### src/rtl/conv3_pkg.sv
// conv3_pkg: FSM state encoding, default memory map and sizing helper shared
// by the conv3 host sequencer and its sub-modules.
package conv3_pkg;

    typedef enum logic [3:0] {
        IDLE,
        LOAD_KER,
        LOAD_IMG,
        CLR,
        GO,
        POLL,
        RD_REQ,
        RD_WAIT,
        OUT,
        DONE
    } conv3_state_e;

    localparam logic [13:0] KER_BASE_DEF  = 14'h003F;
    localparam logic [13:0] IMG_BASE_DEF  = 14'h0000;
    localparam logic [13:0] RES_BASE_DEF  = 14'h0041;
    localparam logic [13:0] CLR_ADDR_DEF  = 14'h3FFD;
    localparam logic [13:0] GO_ADDR_DEF   = 14'h3FFE;
    localparam logic [13:0] STAT_ADDR_DEF = 14'h3FFF;

    // Largest of three word counts; sizes the shared word counter.
    function automatic int unsigned max3(input int unsigned a,
                                         input int unsigned b,
                                         input int unsigned c);
        int unsigned m;
        m = (a > b) ? a : b;
        return (m > c) ? m : c;
    endfunction

endpackage

### src/rtl/conv3_out_skid.sv
// conv3_out_skid: one-entry holding register driving the result stream.
// Data is frozen while m_valid is high and m_ready is low.
module conv3_out_skid #(
    parameter int unsigned DATA_W = 32
) (
    input  logic              i_clk,
    input  logic              i_rst,
    input  logic              load,
    input  logic [DATA_W-1:0] load_data,
    output logic              m_valid,
    input  logic              m_ready,
    output logic [DATA_W-1:0] m_data
);

    // Capture a word on load, release it on the accepting handshake.
    always_ff @(posedge i_clk or posedge i_rst) begin
        if (i_rst) begin
            m_valid <= 1'b0;
            m_data  <= '0;
        end else if (load) begin
            m_valid <= 1'b1;
            m_data  <= load_data;
        end else if (m_valid && m_ready) begin
            m_valid <= 1'b0;
        end
    end

endmodule

### src/rtl/conv3_host_sequencer.sv
// conv3_host_sequencer: streams kernel and image words into the convolution
// memory, kicks the engine, polls its status word and streams results out.
// Optional macro CONV3_SEQ_TIMEOUT_EN bounds the status poll by POLL_LIMIT cycles.
module conv3_host_sequencer
    import conv3_pkg::*;
#(
    parameter int unsigned ADDR_W    = 14,
    parameter int unsigned DATA_W    = 32,
    parameter int unsigned KER_WORDS = 2,
    parameter int unsigned IMG_WORDS = 9,
    parameter int unsigned RES_WORDS = 8,
    parameter logic [ADDR_W-1:0] KER_BASE  = ADDR_W'(KER_BASE_DEF),
    parameter logic [ADDR_W-1:0] IMG_BASE  = ADDR_W'(IMG_BASE_DEF),
    parameter logic [ADDR_W-1:0] RES_BASE  = ADDR_W'(RES_BASE_DEF),
    parameter logic [ADDR_W-1:0] CLR_ADDR  = ADDR_W'(CLR_ADDR_DEF),
    parameter logic [ADDR_W-1:0] GO_ADDR   = ADDR_W'(GO_ADDR_DEF),
`ifdef CONV3_SEQ_TIMEOUT_EN
    parameter int unsigned POLL_LIMIT = 65535,
`endif
    parameter logic [ADDR_W-1:0] STAT_ADDR = ADDR_W'(STAT_ADDR_DEF)
) (
    input  logic              i_clk,
    input  logic              i_rst,
    input  logic              i_start,
    output logic              o_busy,
    output logic              o_done,
    output logic              o_timeout,
    input  logic              s_valid,
    output logic              s_ready,
    input  logic [DATA_W-1:0] s_data,
    output logic              m_valid,
    input  logic              m_ready,
    output logic [DATA_W-1:0] m_data,
    output logic              o_we,
    output logic              o_re,
    output logic [ADDR_W-1:0] o_write_addr,
    output logic [ADDR_W-1:0] o_read_addr,
    output logic [DATA_W-1:0] o_wdata,
    input  logic [DATA_W-1:0] i_rdata
);

    localparam int unsigned CNT_W = $clog2(max3(KER_WORDS, IMG_WORDS, RES_WORDS) + 1);

    conv3_state_e     state_q, state_d;
    logic [CNT_W-1:0] cnt_q, cnt_d;
    logic             armed_q, armed_d;
    logic             skid_load;

`ifdef CONV3_SEQ_TIMEOUT_EN
    localparam int unsigned PCNT_W = $clog2(POLL_LIMIT + 1);

    logic [PCNT_W-1:0] poll_cnt_q;
    logic              timeout_q;
    logic              poll_expired;

    assign poll_expired = (poll_cnt_q == PCNT_W'(POLL_LIMIT - 1));

    // Poll-cycle counter and sticky timeout flag.
    always_ff @(posedge i_clk or posedge i_rst) begin
        if (i_rst) begin
            poll_cnt_q <= '0;
            timeout_q  <= 1'b0;
        end else begin
            poll_cnt_q <= (state_q == POLL) ? poll_cnt_q + PCNT_W'(1) : '0;
            if ((state_q == POLL) && (state_d == DONE)) begin
                timeout_q <= 1'b1;
            end
        end
    end

    assign o_timeout = timeout_q;
`else
    assign o_timeout = 1'b0;
`endif

    // State, word counter and poll-response-valid flag.
    always_ff @(posedge i_clk or posedge i_rst) begin
        if (i_rst) begin
            state_q <= IDLE;
            cnt_q   <= '0;
            armed_q <= 1'b0;
        end else begin
            state_q <= state_d;
            cnt_q   <= cnt_d;
            armed_q <= armed_d;
        end
    end

    // Next-state and memory/stream strobes; strobes are same-cycle with the handshake.
    always_comb begin
        state_d      = state_q;
        cnt_d        = cnt_q;
        armed_d      = armed_q;
        s_ready      = 1'b0;
        o_we         = 1'b0;
        o_re         = 1'b0;
        o_write_addr = '0;
        o_read_addr  = '0;
        o_wdata      = '0;
        o_done       = 1'b0;
        skid_load    = 1'b0;
        case (state_q)
            IDLE: begin
                if (i_start) begin
                    state_d = LOAD_KER;
                    cnt_d   = '0;
                end
            end
            LOAD_KER: begin
                s_ready = 1'b1;
                if (s_valid) begin
                    o_we         = 1'b1;
                    o_wdata      = s_data;
                    o_write_addr = KER_BASE + ADDR_W'(cnt_q);
                    if (cnt_q == CNT_W'(KER_WORDS - 1)) begin
                        state_d = LOAD_IMG;
                        cnt_d   = '0;
                    end else begin
                        cnt_d = cnt_q + CNT_W'(1);
                    end
                end
            end
            LOAD_IMG: begin
                s_ready = 1'b1;
                if (s_valid) begin
                    o_we         = 1'b1;
                    o_wdata      = s_data;
                    o_write_addr = IMG_BASE + ADDR_W'(cnt_q);
                    if (cnt_q == CNT_W'(IMG_WORDS - 1)) begin
                        state_d = CLR;
                        cnt_d   = '0;
                    end else begin
                        cnt_d = cnt_q + CNT_W'(1);
                    end
                end
            end
            CLR: begin
                o_we         = 1'b1;
                o_write_addr = CLR_ADDR;
                state_d      = GO;
            end
            GO: begin
                o_we         = 1'b1;
                o_write_addr = GO_ADDR;
                o_wdata      = DATA_W'(1);
                armed_d      = 1'b0;
                state_d      = POLL;
            end
            POLL: begin
                // First POLL cycle only launches the read; later cycles see a valid response.
                o_re        = 1'b1;
                o_read_addr = STAT_ADDR;
                armed_d     = 1'b1;
                if (armed_q && (i_rdata == DATA_W'(1))) begin
                    state_d = RD_REQ;
                    cnt_d   = '0;
                    armed_d = 1'b0;
                end
`ifdef CONV3_SEQ_TIMEOUT_EN
                else if (poll_expired) begin
                    state_d = DONE;
                    armed_d = 1'b0;
                end
`endif
            end
            RD_REQ: begin
                o_re        = 1'b1;
                o_read_addr = RES_BASE + ADDR_W'(cnt_q);
                state_d     = RD_WAIT;
            end
            RD_WAIT: begin
                skid_load = 1'b1;
                state_d   = OUT;
            end
            OUT: begin
                if (m_valid && m_ready) begin
                    if (cnt_q == CNT_W'(RES_WORDS - 1)) begin
                        state_d = DONE;
                        cnt_d   = '0;
                    end else begin
                        cnt_d   = cnt_q + CNT_W'(1);
                        state_d = RD_REQ;
                    end
                end
            end
            DONE: begin
                o_done  = 1'b1;
                state_d = IDLE;
            end
            default: begin
                state_d = IDLE;
            end
        endcase
    end

    assign o_busy = (state_q != IDLE);

    // Result holding register and output handshake.
    conv3_out_skid #(
        .DATA_W (DATA_W)
    ) u_out_skid (
        .i_clk     (i_clk),
        .i_rst     (i_rst),
        .load      (skid_load),
        .load_data (i_rdata),
        .m_valid   (m_valid),
        .m_ready   (m_ready),
        .m_data    (m_data)
    );

endmodule

### config.mk
export PLATFORM = asap7
export DESIGN_NAME = conv3_host_sequencer
export DESIGN_NICKNAME = d
export VERILOG_FILES = /design/src/rtl/conv3_pkg.sv /design/src/rtl/conv3_out_skid.sv /design/src/rtl/conv3_host_sequencer.sv
export SDC_FILE = /design/constraint.sdc
export NUM_CORES = 1
export LEC_CHECK = 0
export ABC_AREA = 1
export BUFFER_PORTS_ARGS = -buffer_cell BUFx4_ASAP7_75t_R
export CORE_ASPECT_RATIO = 1.5
export CORE_UTILIZATION = 53
export CORNER = TC
export CTS_BUF_LIST = BUFx8_ASAP7_75t_R
export DETAILED_ROUTE_END_ITERATION = 10
export HOLD_SLACK_MARGIN = 6.0
export PLACE_DENSITY = 0.95
export SETUP_SLACK_MARGIN = 2.0
export SYNTH_ARGS = -nofsm -noshare
export SYNTH_HDL_FRONTEND = slang
export SYNTH_HIERARCHICAL = 1
export SYNTH_MINIMUM_KEEP_SIZE = 0
export SYNTH_SLANG_ARGS = --single-unit
### constraint.sdc
# times in ps, capacitances in fF
create_clock -name i_clk -period 879 [get_ports i_clk]
set_input_delay 43.95 -clock i_clk [delete_from_list [all_inputs] [get_ports i_clk]]
set_output_delay 43.95 -clock i_clk [all_outputs]
set_load 1 [all_outputs]
==> results.toml, run 1 <==
[finish]
nNetsFinal = 620
drive_above_1_share_pct = 45.4
syn2layout_area_growth_pct = 43.7
post-route-util_pct = 78.4
fillCellCount = 378
diodes = 0

[min_path]
hold_class = "in2reg"
min_to = "u_out_skid/m_valid$_DFFE_PP0P_"
hold_depth = 2
holdCritStartpoint = "m_ready"

[floorplan]
die_w_um = 9.52
die_height_um = 13.3
start_util_pct = 54.5
coreArea_um2 = 82.5
die-area_um2 = 127
boundaryPins = 168
rows = 41

[routing]
num_vias = 3602
vias_per_cell = 5.69
drt-total-wl_um = 1070
first_pass_iters = 4
wl_per_cell_um = 1.68
drc = 0
postRouteAntennaNets = 0
drtIter0Drc = 39

[setup_path]
reg2reg_slack_ps = 490
reg2reg_from = "state_q[0]$_DFFE_PP0P_"
worstPathRequired_ps = 835
crit_path_end_kind = "output port"
worstPathArrival_ps = 392
cp-startpoint = "state_q[0]$_DFFE_PP0P_"
start_kind = "register"
worstSetupPathType = "reg2out"
cp_max_fo = 34
r2r-end = "u_out_skid/m_data[20]$_DFFE_PP0P_"
reg2regPathDepth = 5

[cts]
ctsResizeCount = 0
holdBufCountCts = 0
clock_latency_ps = 48
cts_tree = "done"
cts_htree_levels = 2
cts_sinks = 42
ctsLongestPathBuffers = 2
path_clk_slew_ps = 16
post-cts-setup-buffers = 0
cts_buffers = 5
root_buffer = "BUFx8"

[power_and_ir_drop]
clkPwrFrac_pct = 8.8
p_leak_nw = 55.8
seq_power_share_pct = 26.4
combPwrFrac_pct = 64.7
p_total_uw = 476
p_int_uw = 285
switching_power_uw = 191
swShare_pct = 40.2
vdd_ir_drop_max_mv = 2.45
cellPowerDensity_mw_per_mm2 = 7360

[sta]
tightest_slew_ps = 193
fin_worst_skew_ps = 2.11
finalHoldViolCount = 0
rsz0062_at_grt = "false"
fmax_ghz = 2.29
setup_violations = 0
relSlewSlack_pct = 39.7
maxSlewViolCount = 0
period_minus_slack_ps = 436
post-route-period-util_pct = 49.6
tns_ps = 0

[global_route]
globalRouteOverflowTotal = 0
grt_pass1_vias = 3555
grt-busiest-layer = "M3"
grt.m3_usage_pct = 23.3
grt_max_degree = 39
grt.m2_usage_pct = 19.0
grt_pass1_wl_um = 1680
track_usage_pct = 10.4
grt_use_m4_pct = 4.80

[run]
maxCapViolations = 0

[placed_design]
gp_congestion = 0.550
place.detailed.hpwl_um = 943
io_buffers = 166

[synthesis]
yosysSeqAreaShare_pct = 35.4
avgSynthCellArea_um2 = 0.124
synth_cell_type_count = 28
synth_comb_area_leader = "simple AND/OR/NAND/NOR gates"
yosys.area_share.adder_pct = 0
synth_warnings = 33
synth-compound-area-share_pct = 18.0
synth_cells = 362
ys.flop_type = "DFFASRHQNx1"
syn_area_um2 = 45.0
synth_seq_cells = 42
async_flop_share_pct = 100
synth_xor_area_share_pct = 0.713
synth-simple-area-share_pct = 33.0

[outcome]
status = "complete, no violations"
-- kinds of logic after synthesis --
kind of cell | after synthesis
simple gates | 152
buf+inv | 91
compound gates | 72
flops | 42
other cells | 3
xor+xnor | 2
-- layout by cell type (no fill, tap or decap) --
master / count
AOI21x1: 10
AO21x2: 1
OR3x1: 3
TIEHIx1: 42
BUFx8: 6
BUFx3: 2
AND2x2: 40
AO21x1: 10
DFFASRHQNx1: 42
XOR2x2: 2
AND3x1: 4
INVx5: 1
NAND2x1: 45
NAND2x2: 11
OAI21x1: 40
NAND3x2: 2
NOR2x1: 39
AO221x1: 1
TIELOx1: 1
OAI22x1: 2
NOR2x2: 6
BUFx4: 166
INVx1: 58
INVx2: 6
AO32x1: 2
NAND3x1: 2
INVx3: 1
OA21x2: 6
-- area by class of cell --
type | count | area (um^2) | share of cell area, %
Tap cell | 82 | 2.39 | 3.70
Multi-Input combinational cell | 226 | 23.3 | 36.0
Clock buffer | 6 | 1.05 | 1.62
Timing Repair Buffer | 168 | 17.1 | 26.5
Clock inverter | 1 | 0.0729 | 0.113
Tie cell | 43 | 1.88 | 2.91
Inverter | 65 | 2.99 | 4.62
Sequential cell | 42 | 15.9 | 24.6
-- Yosys cell counts (4+ instances only) --
master       count  area, um^2
OA21x2           6       0.612
OAI21x1         40        4.67
BUFx2           19        1.39
INVx2            6       0.350
AOI21x1         10        1.17
AO21x1          10       0.875
INVx1           58        2.54
NAND2x1         45        3.94
NAND2x2         11        1.60
NOR2x1          39        3.41
NOR2x2           6       0.875
DFFASRHQNx1     42        15.9
AND2x2          40        3.50
AND3x1           4       0.350
-- per-stage QoR --
step,hold slack [ps],cells,setup slack (ps),cell area [um^2]
detailed placement,56.8,626,495,63.6
global route,12.1,633,425,64.7
global placement,56.5,626,501,63.6
finish,14.4,633,443,64.7
floorplan,40.6,402,583,46.7
CTS,13.4,633,442,64.7
-- sequential cells by signal (all words and copies together), names as in the netlist --
name                count
u_out_skid/m_data      32
state_q                 4
cnt_q                   4
armed_q                 1
u_out_skid/m_valid      1
-- layer usage --
layer,vias up,routed length (um)
M1,1414,-
M2,1864,317
M3,263,550
M4,61,148
M5,0,48
M6,0,0
M7,-,0
-- worst max path at each step --
| stage | end | cells after the start |
|---|---|---|
| final | o_write_addr[2] | 6 |
| after global routing | o_write_addr[2] | 6 |
| after CTS | o_write_addr[2] | 6 |
| after detailed placement | o_write_addr[2] | 6 |
| after global placement | o_write_addr[2] | 6 |
| after floorplan | cnt_q[0]$_DFFE_PP0P_ | 9 |
-- worst max-delay path, cell delays in order (launching register included) --
cell and delay (ps):
DFFASRHQNx1 89, INVx5 23, NAND2x2 21, AO21x2 38
NOR2x1 90, AO221x1 54, BUFx4 26
-- power by group through the flow --
stage	clock [mW]	sequential (mW)	combinational [mW]
after floorplan	0	0.123	0.205
after CTS	0.0423	0.126	0.310
after global routing	0.0442	0.128	0.323
final	0.0421	0.126	0.308
after detailed placement	0	0.127	0.310
after global placement	0	0.126	0.305
No activity file was read; power rests on OpenSTA's default activity.
==> run 2, diff against run 1 <==
Settings changed: ABC_AREA 1 to 0, CORE_UTILIZATION 53 to 44, PLACE_DENSITY 0.95 to 0.86.
Clock period 879 ps to 365 ps, I/O delays scaled along.
==> run 2 against run 1 <==
  * Synthesized cell count shrank 6.9%
  * Clock power up 130%
  * Final cell count rose by 2.5%
  * Power is 140% higher
  * Register-to-register slack got worse by 450 ps
  * Sequential power is 120% higher
  * Global-route usage down 0.69 points
  * Die area increased by 9.2%
  * Critical endpoint is now o_write_addr[1]
  * Largest power group unchanged
==> results.toml, run 2 <==
[outcome]
status = "complete, no violations"

[routing]
drc = 0
drtIter0Drc = 102
wl_per_cell_um = 1.70
drt-total-wl_um = 1110
num_vias = 3824
postRouteAntennaNets = 0
first_pass_iters = 4
vias_per_cell = 5.89

[min_path]
hold_class = "in2async"

[setup_path]
worstSetupPathType = "reg2out"
worstPathRequired_ps = 347
cp_max_fo = 13
crit_path_end_kind = "output port"
worstPathArrival_ps = 328
start_kind = "register"

[sta]
tns_ps = 0
fmax_ghz = 2.89
maxSlewViolCount = 0
period_minus_slack_ps = 346
setup_violations = 0
relSlewSlack_pct = 73.4
finalHoldViolCount = 0
fin_worst_skew_ps = 3.05
post-route-period-util_pct = 94.9
rsz0062_at_grt = "false"
tightest_slew_ps = 85.0

[synthesis]
syn_area_um2 = 41.6
yosysTopAreaCellShare_pct = 38.3
synth_common_cells = "INVx1, AND2x2, OA21x2"
avgSynthCellArea_um2 = 0.123
synth_cells = 337
synth_top_area_cell = "DFFASRHQNx1"
yosysSeqAreaShare_pct = 38.3
synth_cell_type_count = 33
async_flop_share_pct = 100
synth_most_common_cell = "INVx1"
ys.flop_type = "DFFASRHQNx1"
synth_seq_cells = 42
synthTopCellsByArea = "DFFASRHQNx1, OA21x2, AND2x2"
synth_warnings = 33

[floorplan]
die-area_um2 = 138
coreArea_um2 = 91.5
rows = 43
die_w_um = 9.94
boundaryPins = 168
die_height_um = 13.9
start_util_pct = 45.4

[cts]
cts_htree_levels = 2
cts_sinks = 42
ctsLongestPathBuffers = 2
clock_latency_ps = 49
cts_buffers = 5
cts_tree = "done"
root_buffer = "BUFx8"
path_clk_slew_ps = 17

[power_and_ir_drop]
cellPowerDensity_mw_per_mm2 = 17600
vdd_ir_drop_max_mv = 5.68
p_total_mw = 1.13
p_leak_nw = 57.8

[global_route]
track_usage_pct = 9.71
grt_max_degree = 34
grt_pass1_vias = 3704
globalRouteOverflowTotal = 0
grt_pass1_wl_um = 1750

[finish]
drive_above_1_share_pct = 56.8
registers.top_by_ff_count = "u_out_skid/m_data"
layout_common_cells = "BUFx4, INVx1, AND2x2, OA21x2"
syn2layout_area_growth_pct = 54.8
layout_commonest_cell = "BUFx4"
reg_top3 = "u_out_skid/m_data (32), cnt_q (4), state_q (4)"
largest_register_ffs = 32
nNetsFinal = 631
diodes = 0
seqCellArea_um2 = 15.9
multi_input_comb_area_um2 = 20.0
fillCellCount = 455

[placed_design]
place.detailed.hpwl_um = 910
io_buffers = 166
gp_congestion = 0.582

[run]
maxCapViolations = 0
## run 2: cell types whose count changed after synthesis, moves of 6 or more
cell / delta
OA21x2: +37
OAI21x1: -37
NOR2x1: -35
NAND2x2: -11
INVx1: -9
OR3x1: +8
BUFx2: +7
OR4x1: +7
AOI21x1: -6
NAND2x1: -6
NOR2x2: -6
## run 2: final timing paths
path | to | slack (ps) | cells after the start | startpoint
max | o_write_addr[1] | 19 | 7 | state_q[3]$_DFFE_PP0P_
min | u_out_skid/m_data[13]$_DFFE_PP0P_ | 8 | 3 | i_rst
max reg2reg | cnt_q[1]$_DFFE_PP0P_ | 42 | 6 | state_q[2]$_DFFE_PP0P_
min reg2reg | u_out_skid/m_valid$_DFFE_PP0P_ | 56 | 1 | u_out_skid/m_valid$_DFFE_PP0P_
max in group asynchronous | u_out_skid/m_data[1]$_DFFE_PP0P_ | 272 | 4 | i_rst
min in group i_clk | u_out_skid/m_valid$_DFFE_PP0P_ | 17 | 4 | m_ready
## run 2: logic make-up (layout without fill, tap and decap cells)
group,count (synthesis),count (layout),share of synthesized area [%]
compound gates,78,78,19.9
xor+xnor,3,3,1.16
buf+inv,87,273,13.4
flops,42,42,38.3
other cells,3,43,0.316
simple gates,124,124,26.9
## run 2: worst max-delay path, cell delays in order (launching register included)
cell         delay, ps
DFFASRHQNx1         73
BUFx3               38
NAND2x1             20
OR3x1               43
OA21x2              32
OAI22x1             13
AO32x1              33
BUFx4               26
## run 2: cell type report
cell class | count | area share (%)
Multi-Input combinational cell | 205 | 31.0
Tie cell | 43 | 2.92
Inverter | 52 | 3.62
Timing Repair Buffer | 213 | 32.2
Tap cell | 86 | 3.89
Clock inverter | 3 | 0.294
Sequential cell | 42 | 24.7
Clock buffer | 5 | 1.36
## run 2: layer usage
metal	routed length [um]	part of all wire, %	vias up	GRT usage (%)
M1	-	-	1482	-
M2	329	30	1927	17.6
M3	549	50	325	20.4
M4	151	14	88	5.28
M5	75	6.8	2	4.32
M6	0	0	0	0
M7	0	0	-	0
## run 2: repair_timing
| action | in CTS | in global routing |
|---|---|---|
| gates resized for setup | 0 | 0 |
| endpoints found under the hold margin | 50 | 0 |
| hold buffers | 35 | 0 |
| setup buffers | 0 | 4 |
| setup endpoints to repair | 0 | 28 |
## run 2: per-stage QoR
step / worst slack [ps] / std cells / hold slack [ps] / utilization (%) / instance area [um^2]
global placement: 47.0 / 602 / 38.3 / 65.9 / 60.4
finish: 18.7 / 649 / 8.49 / 70.3 / 64.4
global route: 12.8 / 649 / 9.90 / 70.3 / 64.4
detailed placement: 40.8 / 602 / 38.7 / 65.9 / 60.4
floorplan: 57.6 / 377 / 15.0 / - / 43.3
CTS: 5.77 / 645 / 8.62 / 69.9 / 64.0
## run 2: power by group
| part | internal (mW) | switching, mW | total (mW) |
|---|---|---|---|
| sequential | 0.232 | 0.0513 | 0.283 |
| combinational | 0.447 | 0.305 | 0.752 |
| clock | 0.0492 | 0.0469 | 0.0961 |
| total | 0.728 | 0.403 | 1.13 |
==> run 3, diff against run 2 <==
--- a/config.mk
+++ b/config.mk
@@ -9,3 +9,2 @@
 export BUFFER_PORTS_ARGS = -buffer_cell BUFx4_ASAP7_75t_R
-export CORE_ASPECT_RATIO = 1.5
 export CORE_UTILIZATION = 44
--- a/constraint.sdc
+++ b/constraint.sdc
@@ -4,2 +4,2 @@
 set_output_delay 18.25 -clock i_clk [all_outputs]
-set_load 1 [all_outputs]
+set_load 2 [all_outputs]
==> run 3 against run 2 <==
  * Die area down 0.58%
  * Clock skew is 1.0 ps lower
  * Design area down 1.2%
  * Non-clock buffer count down 4
  * Flip-flop and latch count did not move
  * Global-route usage up 0.098 points
  * Power is 4.6% higher
  * Register-to-register slack is essentially flat
  * Final cell count down 3.1%
  * Critical path type unchanged
  * Largest power group unchanged
==> results.toml, run 3 (synthesis gave the netlist of run 2 again) <==
[power_and_ir_drop]
p_total_mw = 1.18
p_leak_nw = 57.3
cellPowerDensity_mw_per_mm2 = 18600
vdd_ir_drop_max_mv = 5.31

[floorplan]
start_util_pct = 45.5
die-area_um2 = 137
rows = 35
die_w_um = 11.7
coreArea_um2 = 91.3
boundaryPins = 168
die_height_um = 11.7

[sta]
whs_ps = 10.9
rsz0062_at_grt = "false"
tightest_slew_ps = 120
fmax_ghz = 2.92
setup_violations = 0
post-route-period-util_pct = 93.9
period_minus_slack_ps = 343
maxSlewViolCount = 0
relSlewSlack_pct = 62.4
finalHoldViolCount = 0
tns_ps = 0
fin_worst_skew_ps = 2.03

[routing]
postRouteAntennaNets = 0
wl_per_cell_um = 1.77
drt-total-wl_um = 1120
num_vias = 3861
first_pass_iters = 2
vias_per_cell = 6.14
drc = 0
drtIter0Drc = 84

[finish]
reg_top3 = "u_out_skid/m_data (32), cnt_q (4), state_q (4)"
nNetsFinal = 627
largest_register_ffs = 32
drive_above_1_share_pct = 56.5
fillCellCount = 437
final_area_um2 = 63.6
diodes = 0
layout_commonest_cell = "BUFx4"
layout_common_cells = "BUFx4, INVx1, AND2x2, OA21x2"
registers.top_by_ff_count = "u_out_skid/m_data"
syn2layout_area_growth_pct = 53.0

[outcome]
status = "complete, no violations"

[cts]
root_buffer = "BUFx8"
cts_sinks = 42
cts_tree = "done"
cts_buffers = 5
cts_htree_levels = 2
clock_latency_ps = 48
ctsLongestPathBuffers = 2
path_clk_slew_ps = 17

[global_route]
grt.m2_usage_pct = 19.7
grt-busiest-layer = "M3"
grt.m3_usage_pct = 20.7
grt_use_m4_pct = 2.79
grt_pass1_vias = 3711
grt_max_degree = 66
grt_pass1_wl_um = 1760
globalRouteOverflowTotal = 0
track_usage_pct = 9.81

[placed_design]
gp_congestion = 0.534
place_area_um2 = 59.7
place.detailed.hpwl_um = 898
io_buffers = 166

[setup_path]
reg2reg_from = "state_q[2]$_DFFE_PP0P_"
cp_max_fo = 34
crit_path_end_kind = "output port"
worstPathRequired_ps = 347
reg2reg_slack_ps = 41
reg2regPathDepth = 6
worstSetupPathType = "reg2out"
worstPathArrival_ps = 325
start_kind = "register"
r2r-end = "cnt_q[1]$_DFFE_PP0P_"

[run]
maxCapViolations = 0

[min_path]
hold_class = "in2async"
-- run 3: cell types whose count changed in the layout (fill, tap and decap cells not counted), sizes merged --
cell,before,now
BUF,218,214
-- run 3: critical path, cell delays in order, from the launching register on --
cell and delay, ps:
DFFASRHQNx1 90, AND2x2 41, AND3x1 31, BUFx3 45, AO32x1 40, BUFx4 27
-- run 3: where the power goes --
group / switching, mW / internal, mW / total, mW
clock network: 0.0496 / 0.0505 / 0.100
registers: 0.0528 / 0.232 / 0.284
logic: 0.355 / 0.444 / 0.799
total: 0.457 / 0.726 / 1.18
-- run 3: worst max path at each step --
stage,slack (ps),end,start
after CTS,7,o_write_addr[3],state_q[1]$_DFFE_PP0P_
after detailed placement,42,cnt_q[1]$_DFFE_PP0P_,state_q[2]$_DFFE_PP0P_
after global routing,12,o_wdata[0],state_q[2]$_DFFE_PP0P_
after floorplan,56,cnt_q[1]$_DFFE_PP0P_,state_q[1]$_DFFE_PP0P_
after global placement,47,cnt_q[1]$_DFFE_PP0P_,state_q[2]$_DFFE_PP0P_
final,22,o_wdata[0],state_q[2]$_DFFE_PP0P_
-- run 3: final cells by class --
class                   instances  area (um^2)  area share (%)
well taps                      70         2.04            3.21
tie cells                      43         1.88            2.96
multi-input cells             205         20.0            31.4
flip-flops and latches         42         15.9            25.0
repair buffers                209         20.4            32.0
clock inverters                 3        0.248           0.390
clock buffers                   5        0.875            1.37
inverters                      52         2.33            3.67
-- run 3: routing by layer --
metal	wire (um)	part of all wire, %
M2	354	32
M3	566	51
M4	96	8.6
M5	97	8.7
M6	0	0
M7	0	0
-- run 3: repair_timing --
item	CTS	global route
setup buffers	0	2
hold buffers	35	0
resized for setup	0	0
setup endpoints to repair	0	5
hold endpoints to repair	42	0
-- run 3: metrics by stage --
stage | utilization [%] | setup slack [ps] | std cells
final | 69.7 | 22.1 | 629
after global routing | 69.7 | 12.0 | 629
after CTS | 69.3 | 6.60 | 627
after detailed placement | 65.3 | 42.0 | 584
after global placement | 65.3 | 47.0 | 584
after floorplan | - | 55.6 | 377
